This run uses the IHP SG13G2 PDK with a modified .lib file. The gates' delay, capacitance and power values were changed, so the results differ from those of the original IHP SG13G2. The other PDK files (.lef, .gds, wire RC) are unchanged.

`config.mk`:
```
export PLATFORM = ihp-sg13g2
export DESIGN_NAME = led_event_sched
export DESIGN_NICKNAME = d
export VERILOG_FILES = /design/src/rtl/led_sched_pkg.sv /design/src/rtl/led_event_sched_rr_pick.sv /design/src/rtl/led_event_sched.sv
export SDC_FILE = /design/constraint.sdc
export NUM_CORES = 1
export LEC_CHECK = 0
export BUFFER_PORTS_ARGS = -buffer_cell sg13g2_buf_2
export CELL_PAD_IN_SITES_DETAIL_PLACEMENT = 2
export CELL_PAD_IN_SITES_GLOBAL_PLACEMENT = 2
export CORE_UTILIZATION = 40
export CTS_CLUSTER_DIAMETER = 50
export DETAILED_ROUTE_END_ITERATION = 7
export LIB_FILES = /design/modified/sg13g2_stdcell_typ_1p20V_25C.lib
export PLACE_DENSITY = 0.89
export SLEW_MARGIN = 40
export SYNTH_ARGS = -nofsm -noshare
export SYNTH_HDL_FRONTEND = slang
export SYNTH_SLANG_ARGS = --single-unit
```
`constraint.sdc`:
```
create_clock -name i_clk -period 1.9 [get_ports i_clk]
set_clock_uncertainty 0.1 [all_clocks]
set_input_delay 0.285 -clock i_clk [delete_from_list [all_inputs] [get_ports i_clk]]
set_output_delay 0.285 -clock i_clk [all_outputs]
set_load 0.005 [all_outputs]
```
`src/rtl/led_sched_pkg.sv`:
```
`default_nettype none
// ============================================================================
//  Module      : led_sched_pkg
//  Description : Shared types and constants for the shared-LED event scheduler
//  Revision    : 1.0 - initial release
// ============================================================================
package led_sched_pkg;

  // Playback states of the blink-code sequencer.
  typedef enum logic [1:0] {
    ST_IDLE = 2'd0,
    ST_ON   = 2'd1,
    ST_OFF  = 2'd2,
    ST_GAP  = 2'd3
  } led_state_e;

  // Default durations: 50 ms on / 50 ms off / 200 ms gap at 12.5 MHz.
  localparam int unsigned DEF_ON_CYCLES  = 625000;
  localparam int unsigned DEF_OFF_CYCLES = 625000;
  localparam int unsigned DEF_GAP_CYCLES = 2500000;

  // Ceiling log2, used to validate IDX_W and CNT_W at elaboration time.
  function automatic int clog2(input int value);
    int r;
    int v;
    r = 0;
    v = value - 1;
    while (v > 0) begin
      r = r + 1;
      v = v >> 1;
    end
    return r;
  endfunction

endpackage
`default_nettype wire

```
`src/rtl/led_event_sched_rr_pick.sv`:
```
`default_nettype none
// ============================================================================
//  Module      : rr_pick
//  Description : Combinational round-robin picker; searches from last+1
//                upward, wrapping, and returns the first set request.
//  Revision    : 1.0 - initial release
// ============================================================================
module rr_pick #(
  parameter int NUM_REQ = 4,
  parameter int IDX_W   = 2
) (
  input  logic [NUM_REQ-1:0] req,
  input  logic [IDX_W-1:0]   last,
  output logic               any,
  output logic [IDX_W-1:0]   idx
);

  logic [IDX_W-1:0] w_cand;

  // Scan candidates in priority order; the first pending one wins.
  always_comb begin
    any    = 1'b0;
    idx    = '0;
    w_cand = '0;
    for (int k = 1; k <= NUM_REQ; k++) begin
      w_cand = IDX_W'((int'(last) + k) % NUM_REQ);
      if (!any && req[w_cand]) begin
        any = 1'b1;
        idx = w_cand;
      end
    end
  end

endmodule
`default_nettype wire

```
`src/rtl/led_event_sched.sv`:
```
`default_nettype none
// ============================================================================
//  Module      : led_event_sched
//  Description : Shares one active-low LED between NUM_REQ event sources.
//                Events latch as pending; a round-robin arbiter picks one
//                and the LED blinks (index+1) pulses followed by a gap.
//  Revision    : 1.0 - initial release
// ============================================================================
module led_event_sched
  import led_sched_pkg::*;
#(
  parameter int NUM_REQ    = 4,
  parameter int IDX_W      = 2,
  parameter int ON_CYCLES  = DEF_ON_CYCLES,
  parameter int OFF_CYCLES = DEF_OFF_CYCLES,
  parameter int GAP_CYCLES = DEF_GAP_CYCLES,
  parameter int CNT_W      = 22
) (
  input  logic               i_clk,
  input  logic               i_res,
  input  logic [NUM_REQ-1:0] i_trig,
  output logic               o_led,
  output logic               o_busy,
  output logic [IDX_W-1:0]   o_grant_idx,
  output logic [NUM_REQ-1:0] o_pending
);

  localparam int c_max_dur = (ON_CYCLES > OFF_CYCLES)
                           ? ((ON_CYCLES > GAP_CYCLES) ? ON_CYCLES : GAP_CYCLES)
                           : ((OFF_CYCLES > GAP_CYCLES) ? OFF_CYCLES : GAP_CYCLES);

  localparam logic [CNT_W-1:0] c_on_load  = CNT_W'(ON_CYCLES - 1);
  localparam logic [CNT_W-1:0] c_off_load = CNT_W'(OFF_CYCLES - 1);
  localparam logic [CNT_W-1:0] c_gap_load = CNT_W'(GAP_CYCLES - 1);

  // Elaboration-time sanity checks on the parameter set.
  if (IDX_W != clog2(NUM_REQ)) begin : g_chk_idx_w
    $error("led_event_sched: IDX_W must equal clog2(NUM_REQ)");
  end
  if (clog2(c_max_dur) > CNT_W) begin : g_chk_cnt_w
    $error("led_event_sched: CNT_W too narrow for longest duration");
  end

  led_state_e         r_state;
  led_state_e         w_state_nxt;
  logic [CNT_W-1:0]   r_timer;
  logic [CNT_W-1:0]   w_timer_nxt;
  logic [IDX_W-1:0]   r_blink_rem;
  logic [IDX_W-1:0]   w_blink_nxt;
  logic [IDX_W-1:0]   r_last_grant;
  logic [IDX_W-1:0]   r_grant_idx;
  logic [NUM_REQ-1:0] r_pending;
  logic [NUM_REQ-1:0] w_clr;
  logic               w_grant_load;
  logic               w_any;
  logic [IDX_W-1:0]   w_pick;

  rr_pick #(
    .NUM_REQ (NUM_REQ),
    .IDX_W   (IDX_W)
  ) u_rr_pick (
    .req  (r_pending),
    .last (r_last_grant),
    .any  (w_any),
    .idx  (w_pick)
  );

  // Sequencer state register.
  always_ff @(posedge i_clk) begin
    if (i_res) begin
      r_state <= ST_IDLE;
    end else begin
      r_state <= w_state_nxt;
    end
  end

  // Next-state, timer reload/decrement and grant decision.
  always_comb begin
    w_state_nxt  = r_state;
    w_timer_nxt  = r_timer;
    w_blink_nxt  = r_blink_rem;
    w_grant_load = 1'b0;
    case (r_state)
      ST_IDLE: begin
        if (w_any) begin
          w_state_nxt  = ST_ON;
          w_timer_nxt  = c_on_load;
          w_blink_nxt  = w_pick;
          w_grant_load = 1'b1;
        end
      end
      ST_ON: begin
        if (r_timer == '0) begin
          if (r_blink_rem != '0) begin
            w_state_nxt = ST_OFF;
            w_timer_nxt = c_off_load;
          end else begin
            w_state_nxt = ST_GAP;
            w_timer_nxt = c_gap_load;
          end
        end else begin
          w_timer_nxt = r_timer - CNT_W'(1);
        end
      end
      ST_OFF: begin
        if (r_timer == '0) begin
          w_state_nxt = ST_ON;
          w_timer_nxt = c_on_load;
          w_blink_nxt = r_blink_rem - IDX_W'(1);
        end else begin
          w_timer_nxt = r_timer - CNT_W'(1);
        end
      end
      ST_GAP: begin
        if (r_timer == '0) begin
          w_state_nxt = ST_IDLE;
        end else begin
          w_timer_nxt = r_timer - CNT_W'(1);
        end
      end
      default: begin
        w_state_nxt = ST_IDLE;
      end
    endcase
  end

  // One-hot clear mask for the source being granted this cycle.
  always_comb begin
    w_clr = '0;
    if (w_grant_load) begin
      w_clr[w_pick] = 1'b1;
    end
  end

  // Datapath registers; a trigger on the grant edge re-arms the source.
  always_ff @(posedge i_clk) begin
    if (i_res) begin
      r_timer      <= '0;
      r_blink_rem  <= '0;
      r_last_grant <= IDX_W'(NUM_REQ - 1);
      r_grant_idx  <= '0;
      r_pending    <= '0;
    end else begin
      r_timer     <= w_timer_nxt;
      r_blink_rem <= w_blink_nxt;
      r_pending   <= (r_pending & ~w_clr) | i_trig;
      if (w_grant_load) begin
        r_last_grant <= w_pick;
        r_grant_idx  <= w_pick;
      end
    end
  end

  assign o_led       = (r_state != ST_ON);
  assign o_busy      = (r_state != ST_IDLE);
  assign o_grant_idx = r_grant_idx;
  assign o_pending   = r_pending;

endmodule
`default_nettype wire

```
`ihp-sg13g2_excerpts/config.mk`:
```
# From ihp-sg13g2/config.mk (excerpt)
# A value set with ?= is a default, which the design's own settings replace.
export DONT_USE_CELLS += \
sg13g2_lgcp_1 \
sg13g2_sighold \
sg13g2_slgcp_1 \
sg13g2_dfrbp_2
export MIN_ROUTING_LAYER    ?= Metal2
export MAX_ROUTING_LAYER    ?= Metal5
```
`ihp-sg13g2_excerpts/tech.lef`:
```
# From ihp-sg13g2/lef/sg13g2_tech.lef (excerpt)
LAYER Metal2
  TYPE ROUTING ;
  DIRECTION VERTICAL ;
  PITCH 0.48 ;
  WIDTH 0.20 ;
END Metal2
LAYER Metal3
  TYPE ROUTING ;
  DIRECTION HORIZONTAL ;
  PITCH 0.42 ;
  WIDTH 0.20 ;
END Metal3
LAYER Metal4
  TYPE ROUTING ;
  DIRECTION VERTICAL ;
  PITCH 0.48 ;
  WIDTH 0.20 ;
END Metal4
LAYER Metal5
  TYPE ROUTING ;
  DIRECTION HORIZONTAL ;
  PITCH 0.42 ;
  WIDTH 0.20 ;
END Metal5
# From ihp-sg13g2/lef/sg13g2_stdcell.lef (excerpt)
SITE CoreSite
  CLASS CORE ;
  SIZE 0.48 BY 3.78 ;
END CoreSite
```
`ihp-sg13g2_excerpts/setRC.tcl`:
```
# From ihp-sg13g2/setRC.tcl (excerpt)
# kohm/um and pF/um, for estimates until the routed wires are extracted.
set_layer_rc -layer Metal2 -resistance 2.53519E-03 -capacitance 1.69121E-04
set_layer_rc -layer Metal3 -resistance 1.54329E-03 -capacitance 1.82832E-04
set_layer_rc -layer Metal4 -resistance 6.31424E-04 -capacitance 1.66454E-04
set_layer_rc -layer Metal5 -resistance 6.84051E-04 -capacitance 8.57431E-05
set_wire_rc -signal -resistance 2.07259E-03 -capacitance 1.73072E-04
set_wire_rc -clock -resistance 2.48603E-03 -capacitance 1.44812E-04
```
`ihp-sg13g2_excerpts/modified/cells.lib`:
```
/* modified .lib: these are not the original PDK's values */
/* An excerpt, not the whole library; the values are the modified ones that the flow read. It holds,
   for a selection of cell families, the type with the most instances after synthesis of the first
   run. It also covers part of the worst setup path after synthesis of the first run. Some of that
   path's arcs have their delay table, with only the index points near the path's slews and loads.
   Of an arc's conditions, only those that set its delay on the path are kept. The other tables are
   samples, cut to their first index points. Other cells, attributes and tables are omitted. */
/* /design/modified/sg13g2_stdcell_typ_1p20V_25C.lib (modified) */
library (sg13g2_stdcell_typ_1p20V_25C) {
  delay_model : table_lookup;
  capacitive_load_unit (1,pf);
  leakage_power_unit : "1pW";
  time_unit : "1ns";
  voltage_unit : "1V";
  nom_voltage : 1.2;
  power_lut_template (POWER_7x7ds1) {
    variable_1 : input_transition_time;
    variable_2 : total_output_net_capacitance;
  }
  lu_table_template (TIMING_DELAY_7x7ds1) {
    variable_1 : input_net_transition;
    variable_2 : total_output_net_capacitance;
  }
  power_lut_template (passive_POWER_7x1ds1) {
    variable_1 : input_transition_time;
  }
  cell (sg13g2_a21o_2) {
    area : 14.5152;
    pin (X) {
      direction : "output";
      function : "((A1*A2)+B1)";
      timing () {
        related_pin : "A2";
        timing_sense : positive_unate;
        timing_type : combinational;
        when : "!B1";
        cell_rise (TIMING_DELAY_7x7ds1) {
          index_1 ("0.0966, 0.174");
          index_2 ("0.001, 0.0468, 0.078");
          values ( \
            "0.115465, 0.187949, 0.228998", \
            "0.139241, 0.213029, 0.254244" \
          );
        }
      }
    }
    pin (A1) {
      direction : "input";
      capacitance : 0.00307265;
      rise_capacitance : 0.00303652;
      fall_capacitance : 0.0031088;
    }
    pin (A2) {
      direction : "input";
      capacitance : 0.00306592;
      rise_capacitance : 0.00309462;
      fall_capacitance : 0.00303723;
    }
    pin (B1) {
      direction : "input";
      capacitance : 0.00291344;
      rise_capacitance : 0.00296299;
      fall_capacitance : 0.0028639;
    }
  }
  cell (sg13g2_a21oi_1) {
    area : 9.072;
    cell_leakage_power : 51.5147;
    pin (Y) {
      direction : "output";
      function : "!((A1*A2)+B1)";
    }
    pin (A1) {
      direction : "input";
      capacitance : 0.00319476;
      rise_capacitance : 0.00316508;
      fall_capacitance : 0.00322444;
    }
    pin (A2) {
      direction : "input";
      capacitance : 0.00323246;
      rise_capacitance : 0.00328157;
      fall_capacitance : 0.00318335;
    }
    pin (B1) {
      direction : "input";
      capacitance : 0.00305099;
      rise_capacitance : 0.00312573;
      fall_capacitance : 0.00297626;
    }
  }
  cell (sg13g2_and2_1) {
    area : 9.072;
    cell_leakage_power : 63.3006;
    pin (X) {
      direction : "output";
      function : "(A*B)";
      timing () {
        related_pin : "A";
        timing_sense : positive_unate;
        timing_type : combinational;
        cell_rise (TIMING_DELAY_7x7ds1) {
          index_1 ("0.0186, 0.0966");
          index_2 ("0.001, 0.0234");
          values ( \
            "0.0570158, 0.116171", \
            "0.084699, 0.144691" \
          );
        }
      }
    }
    pin (A) {
      direction : "input";
      capacitance : 0.00261884;
      rise_capacitance : 0.0026207;
      fall_capacitance : 0.00261696;
    }
    pin (B) {
      direction : "input";
      capacitance : 0.0026122;
      rise_capacitance : 0.00266718;
      fall_capacitance : 0.00255722;
    }
  }
  cell (sg13g2_buf_1) {
    area : 7.2576;
    cell_leakage_power : 87.1504;
    pin (X) {
      direction : "output";
      function : "A";
    }
    pin (A) {
      direction : "input";
      capacitance : 0.00294241;
      rise_capacitance : 0.00298055;
      fall_capacitance : 0.00290427;
    }
  }
  cell (sg13g2_buf_8) {
    area : 23.5872;
    pin (X) {
      direction : "output";
      function : "A";
      timing () {
        related_pin : "A";
        timing_sense : positive_unate;
        timing_type : combinational;
        cell_rise (TIMING_DELAY_7x7ds1) {
          index_1 ("0.0186, 0.0966");
          index_2 ("0.001, 0.1872");
          values ( \
            "0.0776599, 0.178908", \
            "0.130213, 0.233096" \
          );
        }
      }
    }
    pin (A) {
      direction : "input";
      capacitance : 0.0111355;
      rise_capacitance : 0.0113215;
      fall_capacitance : 0.0109495;
    }
  }
  cell (sg13g2_dfrbpq_1) {
    area : 48.9888;
    cell_leakage_power : 188.891;
    pin (Q) {
      direction : "output";
      function : "IQ";
      timing () {
        related_pin : "CLK";
        timing_sense : non_unate;
        timing_type : rising_edge;
        cell_fall (TIMING_DELAY_7x7ds1) {
          index_1 ("0.0186, 0.0966");
          index_2 ("0.0234, 0.039");
          values ( \
            "0.351318, 0.409468", \
            "0.414713, 0.473093" \
          );
        }
      }
    }
    pin (CLK) {
      direction : "input";
      capacitance : 0.0026312;
      rise_capacitance : 0.00282088;
      fall_capacitance : 0.00240989;
      internal_power () {
        rise_power (passive_POWER_7x1ds1) {
          index_1 ("0.0186, 0.0966");
          values ( \
            "0.0146922, 0.0141785" \
          );
        }
      }
    }
    pin (D) {
      direction : "input";
      capacitance : 0.00134864;
      rise_capacitance : 0.00133905;
      fall_capacitance : 0.00135823;
    }
    pin (RESET_B) {
      direction : "input";
      capacitance : 0.00483233;
      rise_capacitance : 0.00484176;
      fall_capacitance : 0.00482446;
    }
    ff (IQ,IQN) {
      clear : "RESET_B'";
      clocked_on : "CLK";
      next_state : "D";
    }
  }
  cell (sg13g2_inv_1) {
    area : 5.4432;
    cell_leakage_power : 37.1719;
    pin (Y) {
      direction : "output";
      function : "!(A)";
      timing () {
        related_pin : "A";
        timing_sense : negative_unate;
        timing_type : combinational;
        cell_rise (TIMING_DELAY_7x7ds1) {
          index_1 ("0.0186, 0.0966");
          index_2 ("0.001, 0.0234");
          values ( \
            "0.0180969, 0.0747093", \
            "0.0350534, 0.112094" \
          );
        }
      }
    }
    pin (A) {
      direction : "input";
      capacitance : 0.00278143;
      rise_capacitance : 0.00283162;
      fall_capacitance : 0.00273124;
    }
  }
  cell (sg13g2_mux2_1) {
    area : 18.144;
    cell_leakage_power : 98.5356;
    pin (X) {
      direction : "output";
      function : "(!S*A0)+(S*A1)";
      timing () {
        related_pin : "A0";
        timing_sense : positive_unate;
        timing_type : combinational;
        cell_rise (TIMING_DELAY_7x7ds1) {
          index_1 ("0.0186, 0.0966, 0.174");
          index_2 ("0.001, 0.0234");
          values ( \
            "0.112756, 0.213546", \
            "0.163441, 0.264706", \
            "0.197932, 0.300472" \
          );
        }
      }
    }
    pin (A0) {
      direction : "input";
      capacitance : 0.00392058;
      rise_capacitance : 0.00398044;
      fall_capacitance : 0.00386069;
    }
    pin (A1) {
      direction : "input";
      capacitance : 0.0040673;
      rise_capacitance : 0.00412693;
      fall_capacitance : 0.00400767;
    }
    pin (S) {
      direction : "input";
      capacitance : 0.00712094;
      rise_capacitance : 0.00718619;
      fall_capacitance : 0.00705568;
    }
  }
  cell (sg13g2_nand2_1) {
    area : 7.2576;
    cell_leakage_power : 42.2477;
    pin (Y) {
      direction : "output";
      function : "!(A*B)";
      timing () {
        related_pin : "A";
        timing_sense : negative_unate;
        timing_type : combinational;
        cell_rise (TIMING_DELAY_7x7ds1) {
          index_1 ("0.0186, 0.0966, 0.174");
          index_2 ("0.001, 0.0234, 0.039");
          values ( \
            "0.0238539, 0.0912033, 0.136601", \
            "0.0458909, 0.135989, 0.183006", \
            "0.0568883, 0.171473, 0.224106" \
          );
        }
      }
    }
    pin (A) {
      direction : "input";
      capacitance : 0.00354969;
      rise_capacitance : 0.003601;
      fall_capacitance : 0.00349839;
    }
    pin (B) {
      direction : "input";
      capacitance : 0.00366309;
      rise_capacitance : 0.00380812;
      fall_capacitance : 0.00351805;
    }
  }
  cell (sg13g2_nor2_1) {
    area : 7.2576;
    cell_leakage_power : 29.8525;
    pin (Y) {
      direction : "output";
      function : "!(A+B)";
      internal_power () {
        related_pin : "B";
        rise_power (POWER_7x7ds1) {
          index_1 ("0.0186, 0.0966");
          index_2 ("0.001, 0.0234");
          values ( \
            "0.00229732, 0.00272701", \
            "0.00221153, 0.00246651" \
          );
        }
      }
    }
    pin (A) {
      direction : "input";
      capacitance : 0.00301027;
      rise_capacitance : 0.00298206;
      fall_capacitance : 0.00303849;
    }
    pin (B) {
      direction : "input";
      capacitance : 0.00288987;
      rise_capacitance : 0.00296284;
      fall_capacitance : 0.00281689;
    }
  }
  cell (sg13g2_nor4_2) {
    area : 21.7728;
    pin (Y) {
      direction : "output";
      function : "!(A+B+C+D)";
      timing () {
        related_pin : "C";
        timing_sense : negative_unate;
        timing_type : combinational;
        cell_rise (TIMING_DELAY_7x7ds1) {
          index_1 ("0.0186, 0.0966");
          index_2 ("0.001, 0.0468");
          values ( \
            "0.0823406, 0.329855", \
            "0.103649, 0.353366" \
          );
        }
      }
    }
    pin (A) {
      direction : "input";
      capacitance : 0.00570129;
      rise_capacitance : 0.00563543;
      fall_capacitance : 0.00576715;
    }
    pin (B) {
      direction : "input";
      capacitance : 0.00565999;
      rise_capacitance : 0.00564281;
      fall_capacitance : 0.00567715;
    }
    pin (C) {
      direction : "input";
      capacitance : 0.00561534;
      rise_capacitance : 0.00564315;
      fall_capacitance : 0.00558753;
    }
    pin (D) {
      direction : "input";
      capacitance : 0.00547863;
      rise_capacitance : 0.00566149;
      fall_capacitance : 0.00529577;
    }
  }
  cell (sg13g2_o21ai_1) {
    area : 9.072;
    cell_leakage_power : 82.316;
    pin (Y) {
      direction : "output";
      function : "!((A1+A2)*B1)";
      timing () {
        related_pin : "A2";
        timing_sense : negative_unate;
        timing_type : combinational;
        cell_rise (TIMING_DELAY_7x7ds1) {
          index_1 ("0.0186, 0.0966");
          index_2 ("0.001, 0.0234");
          values ( \
            "0.0900651, 0.333201", \
            "0.135362, 0.388068" \
          );
        }
      }
      internal_power () {
        related_pin : "B1";
        rise_power (POWER_7x7ds1) {
          index_1 ("0.0186, 0.0966");
          index_2 ("0.001, 0.0234, 0.039");
          values ( \
            "0.00200232, 0.00260952, 0.00260051", \
            "0.00182099, 0.00233046, 0.00237654" \
          );
        }
      }
    }
    pin (A1) {
      direction : "input";
      capacitance : 0.00343898;
      rise_capacitance : 0.00353346;
      fall_capacitance : 0.0033445;
    }
    pin (A2) {
      direction : "input";
      capacitance : 0.00340741;
      rise_capacitance : 0.00359809;
      fall_capacitance : 0.00321673;
    }
    pin (B1) {
      direction : "input";
      capacitance : 0.00327382;
      rise_capacitance : 0.00336561;
      fall_capacitance : 0.00318203;
    }
  }
  cell (sg13g2_or2_1) {
    area : 9.072;
    cell_leakage_power : 63.1923;
    pin (X) {
      direction : "output";
      function : "(A+B)";
    }
    pin (A) {
      direction : "input";
      capacitance : 0.00264156;
      rise_capacitance : 0.00263145;
      fall_capacitance : 0.00265166;
    }
    pin (B) {
      direction : "input";
      capacitance : 0.00245792;
      rise_capacitance : 0.00251339;
      fall_capacitance : 0.00240244;
    }
  }
  cell (sg13g2_or4_2) {
    area : 16.3296;
    pin (X) {
      direction : "output";
      function : "(A+B+C+D)";
      timing () {
        related_pin : "A";
        timing_sense : positive_unate;
        timing_type : combinational;
        cell_fall (TIMING_DELAY_7x7ds1) {
          index_1 ("0.0966, 0.174, 0.3294");
          index_2 ("0.001, 0.0468");
          values ( \
            "0.296564, 0.417475", \
            "0.319012, 0.440307", \
            "0.354496, 0.477514" \
          );
        }
      }
    }
    pin (A) {
      direction : "input";
      capacitance : 0.00274767;
      rise_capacitance : 0.0027591;
      fall_capacitance : 0.00273624;
    }
    pin (B) {
      direction : "input";
      capacitance : 0.00266979;
      rise_capacitance : 0.00270415;
      fall_capacitance : 0.00263543;
    }
    pin (C) {
      direction : "input";
      capacitance : 0.00263595;
      rise_capacitance : 0.00268808;
      fall_capacitance : 0.00258381;
    }
    pin (D) {
      direction : "input";
      capacitance : 0.00254452;
      rise_capacitance : 0.00265701;
      fall_capacitance : 0.00243205;
    }
  }
  cell (sg13g2_tiehi) {
    area : 7.2576;
    cell_leakage_power : 36.5816;
    pin (L_HI) {
      direction : "output";
      function : "1";
    }
  }
}
```
The following results are with the modified .lib, not the original.
# Cells and area after synthesis of the first run, for the excerpt's cell types
synth_cell_usage:
  columns: ["lib_cell", "count", "area_um2"]
  rows:
  - ["dfrbpq_1", 34, 1665.6]
  - ["nor2_1", 26, 188.7]
  - ["o21ai_1", 25, 226.8]
  - ["nand2_1", 16, 116.1]
  - ["a21oi_1", 15, 136.1]
  - ["inv_1", 15, 81.6]
  - ["and2_1", 5, 45.4]
  - ["or2_1", 5, 45.4]
  - ["buf_1", 5, 36.3]
  - ["nor4_2", 4, 87.1]
  - ["buf_8", 3, 70.8]
  - ["mux2_1", 3, 54.4]
  - ["or4_2", 1, 16.3]
  - ["a21o_2", 1, 14.5]
  - ["tiehi", 1, 7.3]
  - ["types not in the excerpt (25)", 111, 1229.8]
  - ["total", 270, 4022.1]

# Cell delays on the worst setup path before layout of the first run
# OpenSTA, ideal clock, no wires.
synth_launch:
  path_kind: "flip-flop to flip-flop"
  launch_clk_at_ns: 0.0000
synth_path_arcs:
  columns: ["lib_cell", "pins", "edge_in_out", "input_transition_ns", "fanout", "load_cap_pF", "cell_delay_ns", "out_arrival_ns"]
  rows:
  - ["dfrbpq_1", "CLK->Q", "rise->fall", 0.0000, 8, 0.0236, 0.3371, 0.3371]
  - ["or4_2", "A->X", "fall->fall", 0.1334, 4, 0.0167, 0.3487, 0.6858]
  - ["nor4_2", "C->Y", "fall->rise", 0.0866, 2, 0.0096, 0.1480, 0.8337]
  - ["a21o_2", "A2->X", "rise->rise", 0.1318, 1, 0.0113, 0.1428, 0.9765]
  - ["buf_8", "A->X", "rise->rise", 0.0398, 9, 0.0317, 0.1087, 1.0852]
  - ["a22oi_1", "A2->Y", "rise->fall", 0.0418, 1, 0.0032, 0.0623, 1.1475]
  - ["o21ai_1", "A2->Y", "fall->rise", 0.0612, 1, 0.0013, 0.1186, 1.2661]
synth_path_end:
  t_arrival_ns: 1.2661
  t_required_ns: 1.5686
  path_slack_ns: 0.3025

The following results are with the modified .lib, not the original.
==> impl_results.md, run 1 <==
* Outcome: finished, final reports clean
* Setup TNS at 0 ns
* Post-route clock period utilization at 98.2%
* Seq/Total Area, Yosys at 41.4%
* Hold buffers post-CTS at 0
* Largest net degree at the start of global routing at 9
* RePlAce Congestion at 0.498
* Antenna-violating nets left at 0
* Fmax at 536 MHz
* Worst skew pair latency at 0.36 ns
* Cells on Worst Hold Path at 3
* Xor and xnor area share after synthesis at 0%
* Final Hold Vio Count at 0
* # H-tree levels at 3
* Post-layout min period at 1.86 ns
* Min-Delay Path Class: in -> reg
* CTS root buf: buf_4
* DR WL/cell at 28.2 um
* Largest stage delay on the critical path at 0.38 ns
* N_diodes at 0
* Place WS at 0.0832 ns
* Worst flop-to-flop path startpoint: r_timer[12]$_SDFFE_PP0P_
* Warnings, synthesis at 1
* Leading cell types by count after synthesis: dfrbpq_1 (34), nor2_1 (26), o21ai_1 (25)
* Worst path required time at 1.88 ns
* Vias in the first global route at 2,364
* RSZ-0062 raised after global routing: true
* DP HPWL at 7.50 mm
* Top post-synthesis cells by area: dfrbpq_1 (41%), o21ai_1 (5.6%), nor2_1 (4.7%)
* Post-synthesis cell area at 4020 sq um
* Yosys top cell by area: dfrbpq_1
* Core Region at 9810 sq um
* Post-Syn Instances at 270
* Vias at 2,293
* Global-route wire length before repair at 15.8 mm
* Max-fanout violation count at 0
* VDD IR max at 3210 uV
* Post-synth top flop: dfrbpq_1
* Pleak at 199 nW
* Worst path slowest cell: dfrbpq_1
* Top cell type's share of synthesized area at 41.4%
* Critical Path Source Type: flop
* Mean Syn Cell Area at 14.9 sq um
* Largest family of logic cells by synthesized area: simple AND/OR/NAND/NOR gates
* CP Max Fanout at 8
* Routed WL at 10.1 mm
* # DRC at 0
* Critical path arrival at 1.85 ns
* GR Overflow Total at 0
* Clk slew on worst S/H paths at 0.06 ns
* Gr usage total at 7.98%
* Initial core utilization at 41.0%
* Worst Hold Launch: i_trig[2]
* Crit-path cells: or4_1 > nor4_2 > a21o_2 > a22oi_1 > o21ai_1
* FF-to-FF setup slack at 0.04 ns
* Chip height at 135 um
* CTS max path bufs at 2
* Wl on Metal2 at 5.68 mm
* Initial drt markers at 163
* Die W at 135 um
* Fill cells at 665
* R2R cell count at 5
* Crit. Startpoint: r_timer[12]$_SDFFE_PP0P_
* Well Taps at 0
* CTS tree: built
* Share of layout cells above drive strength 1 at 15.6%
* Pwr Density at 491 nW/um^2
* Layout area overhead at 17.5%
* Critical R2R Capture: r_timer[10]$_SDFFE_PP0P_
* Simple-Gate Fraction of Synth Area at 34.5%
* CP Class: reg -> reg
* Most frequent cell after synthesis: dfrbpq_1
* Max-Cap Viols at 0
* Compound-Gate Fraction of Synth Area at 15.9%
* Max-slew headroom at 83.9%
* Yosys reg bits at 34
* Site Rows at 26
* Endpoints failing setup at 0
* Slew @ Worst Pin at 0.404 ns
* Count of pins over their slew limit at 0
* Final core occ at 48.2%
* End of the worst hold path: o_pending[2]$_SDFF_PP0_
* Mux share of post-synthesis cell area at 1.85%
* Die Area at 18,300 sq um
* 1st-pass router iterations at 4
* Metal3 wire len at 4.12 mm
* Cell variety after synth at 40
* Clock sinks at 34
* Layout Nets at 361
* Worst setup EP type: flop
* Via density per instance at 6.39
* Final instance area at 4720 sq um
* Metal4 WL at 333 um
* Post-DP Area at 4400 sq um
* CTS Buf Count at 9
* Ports at 14
* Initial antenna violation count at 0
* PortBufs at 13
* Post-route setup slack at 0.0350 ns
-- metrics by stage --
step | total power, mW | cells | hold slack [ns]
after floorplan | 1.73 | 303 | 0.309
after global placement | 1.83 | 327 | 0.347
after detailed placement | 1.84 | 327 | 0.363
after CTS | 2.30 | 342 | 0.0283
after global routing | 2.41 | 359 | 0.0205
final | 2.32 | 359 | 0.0339
-- registers in the layout (all words and copies together) (netlist names) --
name / cells
r_timer: 22
o_pending: 4
o_grant_idx: 2
r_blink_rem: 2
r_last_grant: 2
r_state: 2
-- how the worst max path moves through the flow --
stage	end	slack [ns]	depth (start not counted)
3_3_place_gp	r_timer[10]$_SDFFE_PP0P_	0.14	6
5_1_grt	r_timer[20]$_SDFFE_PP0P_	-0.09	11
3_5_place_dp	r_last_grant[0]$_SDFFE_PP1P_	0.08	5
4_1_cts	r_timer[10]$_SDFFE_PP0P_	0.01	6
6_report	r_timer[10]$_SDFFE_PP0P_	0.04	5
2_1_floorplan	r_timer[17]$_SDFFE_PP0P_	0.30	6
-- per-layer routing --
| metal | GRT usage (%) | share of wire [%] | up-vias |
|---|---|---|---|
| Metal1 | - | - | 1152 |
| Metal2 | 21.5 | 56 | 1082 |
| Metal3 | 11.5 | 41 | 59 |
| Metal4 | 0 | 3.3 | 0 |
| Metal5 | 0 | 0 | - |
-- worst max-delay path: cells and delay by family, from the launching register on --
kind / cells / cell delay, ns
AND/OR/NAND/NOR: 2 / 0.53
AO/OA/AOI/OAI: 3 / 0.58
flip-flops: 1 / 0.38
-- cells in the final DEF, fill, tap and decap left out, types with 4 or more instances in the layout --
| cell type | instances |
|---|---|
| tiehi | 34 |
| nor2_1 | 24 |
| nor4_2 | 4 |
| nor3_1 | 16 |
| buf_1 | 36 |
| nor4_1 | 14 |
| or2_1 | 5 |
| a21o_1 | 4 |
| a22oi_1 | 10 |
| dfrbpq_1 | 24 |
| o21ai_1 | 25 |
| nand2b_1 | 7 |
| dfrbpq_2 | 10 |
| and2_1 | 5 |
| nand3b_1 | 7 |
| nand3_1 | 13 |
| buf_4 | 9 |
| buf_2 | 17 |
| a221oi_1 | 6 |
| nand4_1 | 7 |
| a21oi_1 | 14 |
| inv_1 | 21 |
| nand2_1 | 16 |
-- final cells by class --
class                      instances  area, sq um  area share (%)
clock inverter                     6         32.7           0.691
inverter                          17         99.8            2.11
sequential                        34         1680            35.6
tie                               34          247            5.22
multi-input combinational        206         2120            44.8
timing repair buffer              53          415            8.79
clock buffer                       9          131            2.76
-- cell families (layout without fill, tap and decap cells) --
kind of cell           after synthesis  count (layout)
AND/OR/NAND/NOR                    140             140
AO/OA/AOI/OAI                       62              62
flip-flops                          34              34
buffers and inverters               29              85
multiplexers                         4               4
other                                1              34
-- repair_timing --
action,4_1_cts,5_1_grt
setup endpoints to repair,0,10
resized for setup,0,16
setup buffers,0,17
-- where the power goes --
group          internal [mW]  switching (mW)  total, mW
Combinational          0.180           0.242      0.422
Sequential              1.39          0.0451       1.43
Clock                  0.269           0.195      0.464
Note: power is estimated with default switching activity, not from simulation.
==> inputs of run 2 (changes only) <==
- CORE_UTILIZATION: 40 -> 25
- CTS_CLUSTER_DIAMETER: 50 -> default
- MAX_ROUTING_LAYER: default -> Metal4
- PLACE_DENSITY: 0.89 -> 0.62
The following results are with the modified .lib, not the original.
==> impl_results.md, run 2 (same netlist as run 1, synthesis figures left out) <==
* Fmax at 552 MHz (+2.9%)
* GR Overflow Total at 0 (unchanged)
* Antenna-violating nets left at 0 (unchanged)
* DR WL/cell at 28.4 um (+0.76%)
* Chip height at 162 um (+20%)
* CP Class: reg -> reg
* Die Area at 26,200 sq um (+43%)
* Reg with most FFs: r_timer
* Initial drt markers at 107 (-34%)
* Clock power frac at 20.1% (about the same)
* Core Region at 15,700 sq um (+60%)
* Net Sw Frac at 21.0% (+0.24 points)
* Global-route wire length before repair at 16.2 mm (+1.9%)
* Min-Delay Path Class: in -> reg
* Worst flop-to-flop path startpoint: r_timer[16]$_SDFFE_PP0P_
* Sequential power share at 60.5% (-1.3 points)
* Vias in the first global route at 2,391 (+1.1%)
* Max-Cap Viols at 0 (unchanged)
* Pwr Density at 485 nW/um^2 (-1.1%)
* Cells on Worst Hold Path at 3 (unchanged)
* Clock sinks at 34 (unchanged)
* Max-slew headroom at 87.4% (+3.5 points)
* PortBufs at 13 (unchanged)
* 1st-pass router iterations at 4 (unchanged)
* R2R cell count at 6 (+1)
* Commonest non-fill, non-tap cell in the layout: buf_1
* Routed WL at 10.5 mm (+3.6%)
* Via density per instance at 6.16 (-3.6%)
* Site Rows at 33 (+27%)
* Ports at 14 (unchanged)
* Layout area overhead at 20.7%
* Critical Path Source Type: flop
* DP HPWL at 8.09 mm (+8.0%)
* Count of pins over their slew limit at 0 (unchanged)
* CTS tree: built
* Pleak at 421 nW (+110%)
* Max reg flops at 22 (unchanged)
* Worst skew pair latency at 0.37 ns (about the same)
* Comb pwr share at 19.4% (+1.2 points)
* CTS Buf Count at 9 (unchanged)
* Post-layout min period at 1.81 ns (-0.0518 ns)
* Vias at 2,272 (-0.92%)
* Worst Hold Launch: i_trig[0]
* # H-tree levels at 3 (unchanged)
* End of the worst hold path: o_pending[0]$_SDFF_PP0_
* Post-route clock period utilization at 95.4% (-2.7 points)
* Outcome: finished, final reports clean
* Largest net degree at the start of global routing at 9 (unchanged)
* RSZ-0062 raised after global routing: true
* Initial core utilization at 25.5% (-15 points)
* Total internal power at 1.86 mW (+1.2%)
* Share of layout cells above drive strength 1 at 15.4% (-0.15 points)
* VDD IR max at 6540 uV (+100%)
* Die W at 162 um (+20%)
* Slew @ Worst Pin at 0.316 ns (-0.0878 ns)
* Well Taps at 0 (unchanged)
* Clk slew on worst S/H paths at 0.06 ns (about the same)
* Endpoints failing setup at 0 (unchanged)
* CP Max Fanout at 6 (-2)
* Final Hold Vio Count at 0 (unchanged)
* Gr usage total at 7.75% (-0.23 points)
* CTS root buf: buf_4
* Initial antenna violation count at 0 (unchanged)
* Design Power at 2.36 mW (+1.6%)
* RePlAce Congestion at 0.556 (+12%)
* CTS max path bufs at 2 (unchanged)
* FF-to-FF setup slack at 0.09 ns (+0.05 ns)
* Critical path arrival at 1.88 ns (+0.03 ns)
* Min Hold Slack at 0.0877 ns (+0.0539 ns)
* Critical R2R Capture: r_timer[4]$_SDFFE_PP0P_
* # DRC at 0 (unchanged)
* N_diodes at 0 (unchanged)
* Worst setup EP type: flop
* Worst path required time at 1.97 ns (+0.09 ns)
* Most frequent cells in the layout: buf_1 (36), tiehi (34), dfrbpq_1 (32)
* Layout Nets at 371 (+2.8%)
* Max-fanout violation count at 0 (unchanged)
* NetSw at 0.495 mW (+2.8%)
## run 2: changes by cell type in the layout (fill, tap and decap cells not counted), sizes merged
cell         before  now
buf              62   70
dlygate4sd3       0    2
## run 2: worst max-delay path by stage
stage	startpoint	end	slack, ns	cells past startpoint
5_1_grt	r_timer[5]$_SDFFE_PP0P_	r_state[1]$_SDFFE_PP0P_	-0.03	6
3_5_place_dp	o_pending[1]$_SDFF_PP0_	r_timer[4]$_SDFFE_PP0P_	0.08	6
4_1_cts	r_state[1]$_SDFFE_PP0P_	r_timer[4]$_SDFFE_PP0P_	0.05	6
3_3_place_gp	r_state[1]$_SDFFE_PP0P_	r_timer[4]$_SDFFE_PP0P_	0.1	6
6_report	r_timer[16]$_SDFFE_PP0P_	r_timer[4]$_SDFFE_PP0P_	0.09	6
2_1_floorplan	r_timer[19]$_SDFFE_PP0P_	r_timer[17]$_SDFFE_PP0P_	0.30	6
## run 2: critical path: stages (launching register included)
cell and delay, ns:
dfrbpq_1 0.38, or4_1 0.33, buf_1 0.15, nor4_2 0.19, a21oi_2 0.20, and2_1 0.12, mux2_1 0.16
## run 2: power by group through the flow
stage          clock, mW  combinational, mW  sequential (mW)
5_1_grt            0.527              0.504             1.43
2_1_floorplan          0              0.283             1.45
3_3_place_gp           0              0.418             1.44
6_report           0.473              0.457             1.43
4_1_cts            0.488              0.426             1.42
3_5_place_dp           0              0.424             1.45
## run 2: routing by layer
metal	up-vias	track usage (%)	routed length, um
Metal5	-	-	0
Metal2	1080	14.2	5800
Metal4	0	0	97
Metal1	1175	-	-
Metal3	17	8.75	4600
## run 2: area by class of cell
cell class	count	area (sq um)
clock buffers	9	131
clock inverters	6	32.7
fillers	1174	10900
inverters	17	99.8
multi-input cells	206	2130
flip-flops and latches	34	1670
tie cells	34	247
repair buffers	63	541
## run 2: through the flow
stage	setup TNS (ns)	utilization, %	instance area (sq um)	cells	setup slack (ns)
5_1_grt	-0.0300	30.8	4850	369	-0.0300
2_1_floorplan	0	-	4260	303	0.302
3_3_place_gp	0	28.7	4520	340	0.0955
4_1_cts	0	29.7	4680	355	0.0524
3_5_place_dp	0	28.7	4520	340	0.0825
6_report	0	30.8	4850	369	0.0868
## run 2: repair_timing
item	4_1_cts	5_1_grt
endpoints found under the hold margin	0	2
endpoints found under the setup margin	0	17
gates resized for setup	0	9
hold buffers	0	2
setup buffers	0	12
==> inputs of run 3 (changes only) <==
- CELL_PAD_IN_SITES_DETAIL_PLACEMENT: 2 -> 1
- CELL_PAD_IN_SITES_GLOBAL_PLACEMENT: 2 -> 1
- PLACE_DENSITY: 0.62 -> 0.55
The following results are with the modified .lib, not the original.
==> impl_results.md, run 3 (same netlist as run 1, synthesis figures left out) <==
* Fmax at 549 MHz (-0.38%)
* Commonest non-fill, non-tap cell in the layout: tiehi
* R2R cell count at 6 (unchanged)
* Chip height at 162 um (unchanged)
* Critical R2R Capture: r_blink_rem[1]$_SDFFE_PP0P_
* Worst path required time at 1.91 ns (-0.06 ns)
* PortBufs at 13 (unchanged)
* Routed WL at 9.58 mm (-8.8%)
* DP HPWL at 7.41 mm (-8.4%)
* RSZ-0062 raised after global routing: true
* Sequential power share at 61.7% (+1.2 points)
* End of the worst hold path: o_pending[2]$_SDFF_PP0_
* Total internal power at 1.85 mW (-0.76%)
* Initial core utilization at 25.5% (unchanged)
* DR WL/cell at 27.1 um (-4.9%)
* CP bufs+invs at 1 (unchanged)
* VDD IR max at 3810 uV (-42%)
* GR Overflow Total at 0 (unchanged)
* Post-DP Area at 4440 sq um (-1.6%)
* Pleak at 416 nW (-1.3%)
* Clock sinks at 34 (unchanged)
* Final instance area at 4730 sq um (-2.5%)
* Net Sw Frac at 20.4% (-0.56 points)
* Comb pwr share at 18.3% (-1.1 points)
* Ports at 14 (unchanged)
* Gr usage total at 7.17% (-0.57 points)
* Clock power frac at 20.0% (about the same)
* # H-tree levels at 3 (unchanged)
* CTS root buf: buf_4
* Antenna-violating nets left at 0 (unchanged)
* Design Power at 2.32 mW (-1.5%)
* Layout Nets at 356 (-4.0%)
* Most frequent cells in the layout: tiehi (34), dfrbpq_1 (27), buf_1 (27)
* Worst path slowest cell: dfrbpq_2
* Setup TNS at 0 ns (unchanged)
* Die W at 162 um (unchanged)
* CP Max Fanout at 5 (-1)
* Endpoints failing setup at 0 (unchanged)
* Critical path arrival at 1.83 ns (-0.05 ns)
* Outcome: finished, final reports clean
* RePlAce Congestion at 0.581 (+4.5%)
* Grt Metal3 use at 8.59% (-0.16 points)
* Max-Cap Viols at 0 (unchanged)
* Worst flop-to-flop path startpoint: r_timer[1]$_SDFFE_PP0P_
* Via density per instance at 6.23 (+1.3%)
* Layout area overhead at 17.6%
* Cells on Worst Hold Path at 3 (unchanged)
* Initial antenna violation count at 0 (unchanged)
* 1st-pass router iterations at 4 (unchanged)
* Site Rows at 33 (unchanged)
* Largest stage delay on the critical path at 0.37 ns (about the same)
* Global route hottest layer: Metal2
* Count of pins over their slew limit at 0 (unchanged)
* Vias at 2,207 (-2.9%)
* Well Taps at 0 (unchanged)
* Slew @ Worst Pin at 0.337 ns (+0.0204 ns)
* Min-Delay Path Class: in -> reg
* Global-route wire length before repair at 15.2 mm (-6.2%)
* Vias in the first global route at 2,307 (-3.5%)
* FF-to-FF setup slack at 0.08 ns (about the same)
* Post-layout min period at 1.82 ns (+0.00689 ns)
* Max-slew headroom at 86.6% (-0.82 points)
* Clk slew on worst S/H paths at 0.07 ns (about the same)
* Place WS at 0.0306 ns (-0.0519 ns)
* Die Area at 26,200 sq um (unchanged)
* Core Region at 15,700 sq um (unchanged)
* # DRC at 0 (unchanged)
* Post-route clock period utilization at 95.8% (+0.36 points)
* Max-fanout violation count at 0 (unchanged)
* GR Util Metal2 at 12.5% (-1.7 points)
* Final Hold Vio Count at 0 (unchanged)
* Max reg flops at 22 (unchanged)
* Crit-path cells: nor3_2 > nand4_1 > buf_1 > nor3_1 > o21ai_1 > a221oi_1
* CTS tree: built
* Share of layout cells above drive strength 1 at 15.8% (+0.37 points)
* Worst Hold Launch: i_trig[2]
* NetSw at 0.474 mW (-4.1%)
* CP delay by family, top: simple AND/OR/NAND/NOR gates
* Metal4 Usage GRT at 0% (unchanged)
* Worst setup EP type: flop
* CTS Buf Count at 9 (unchanged)
* Pwr Density at 491 nW/um^2 (+1.1%)
* Reg with most FFs: r_timer
* Worst skew pair latency at 0.36 ns (about the same)
* Initial drt markers at 152 (+42%)
* Post-route setup slack at 0.0799 ns (-0.00689 ns)
* Largest net degree at the start of global routing at 9 (unchanged)
* Crit. Startpoint: r_timer[1]$_SDFFE_PP0P_
* Critical Path Source Type: flop
* N_diodes at 0 (unchanged)
* CP Class: reg -> reg
* CTS max path bufs at 2 (unchanged)
[run 3: tightest hold or removal path: stages]
cell and delay, ns:
buf_2 0.08, inv_1 0.03, a21oi_1 0.04
[run 3: how the worst max path moves through the flow]
| stage | endpoint | cells after the start |
|---|---|---|
| 2_1_floorplan | r_timer[17]$_SDFFE_PP0P_ | 6 |
| 3_3_place_gp | r_timer[19]$_SDFFE_PP0P_ | 6 |
| 3_5_place_dp | r_timer[10]$_SDFFE_PP0P_ | 6 |
| 4_1_cts | r_timer[10]$_SDFFE_PP0P_ | 6 |
| 5_1_grt | r_blink_rem[1]$_SDFFE_PP0P_ | 6 |
| 6_report | r_blink_rem[1]$_SDFFE_PP0P_ | 6 |
[run 3: area by class of cell]
class / instances / area (sq um)
clock inverter: 6 / 32.7
tie: 34 / 247
clock buffer: 9 / 131
timing repair buffer: 48 / 414
inverter: 17 / 99.8
sequential: 34 / 1680
fill: 1183 / 11000
multi-input combinational: 206 / 2130
[run 3: what timing repair did]
item,CTS,global route
pin swaps,0,8
hold buffers,0,1
setup buffers,0,6
hold endpoints to repair,0,1
setup endpoints to repair,1,18
resized for setup,2,12
[run 3: routing by layer]
metal   vias to the layer above  routed length (um)
Metal3                       42                4410
Metal5                        -                   0
Metal1                     1143                   -
Metal4                        0                 189
Metal2                     1022                4980
[run 3: power by group through the flow]
stage          clock network [mW]  logic, mW  registers [mW]
2_1_floorplan                   0      0.283            1.45
3_3_place_gp                    0      0.397            1.45
3_5_place_dp                    0      0.396            1.45
4_1_cts                     0.481      0.398            1.43
5_1_grt                     0.514      0.466            1.44
6_report                    0.465      0.424            1.43
[run 3: metrics by stage]
stage	hold WS (ns)	utilization, %	instances
final	0.0325	30.0	354
after global routing	0.0125	30.0	354
after CTS	0.00927	29.3	347
after detailed placement	0.374	28.2	332
after global placement	0.355	28.2	332
after floorplan	0.309	-	303
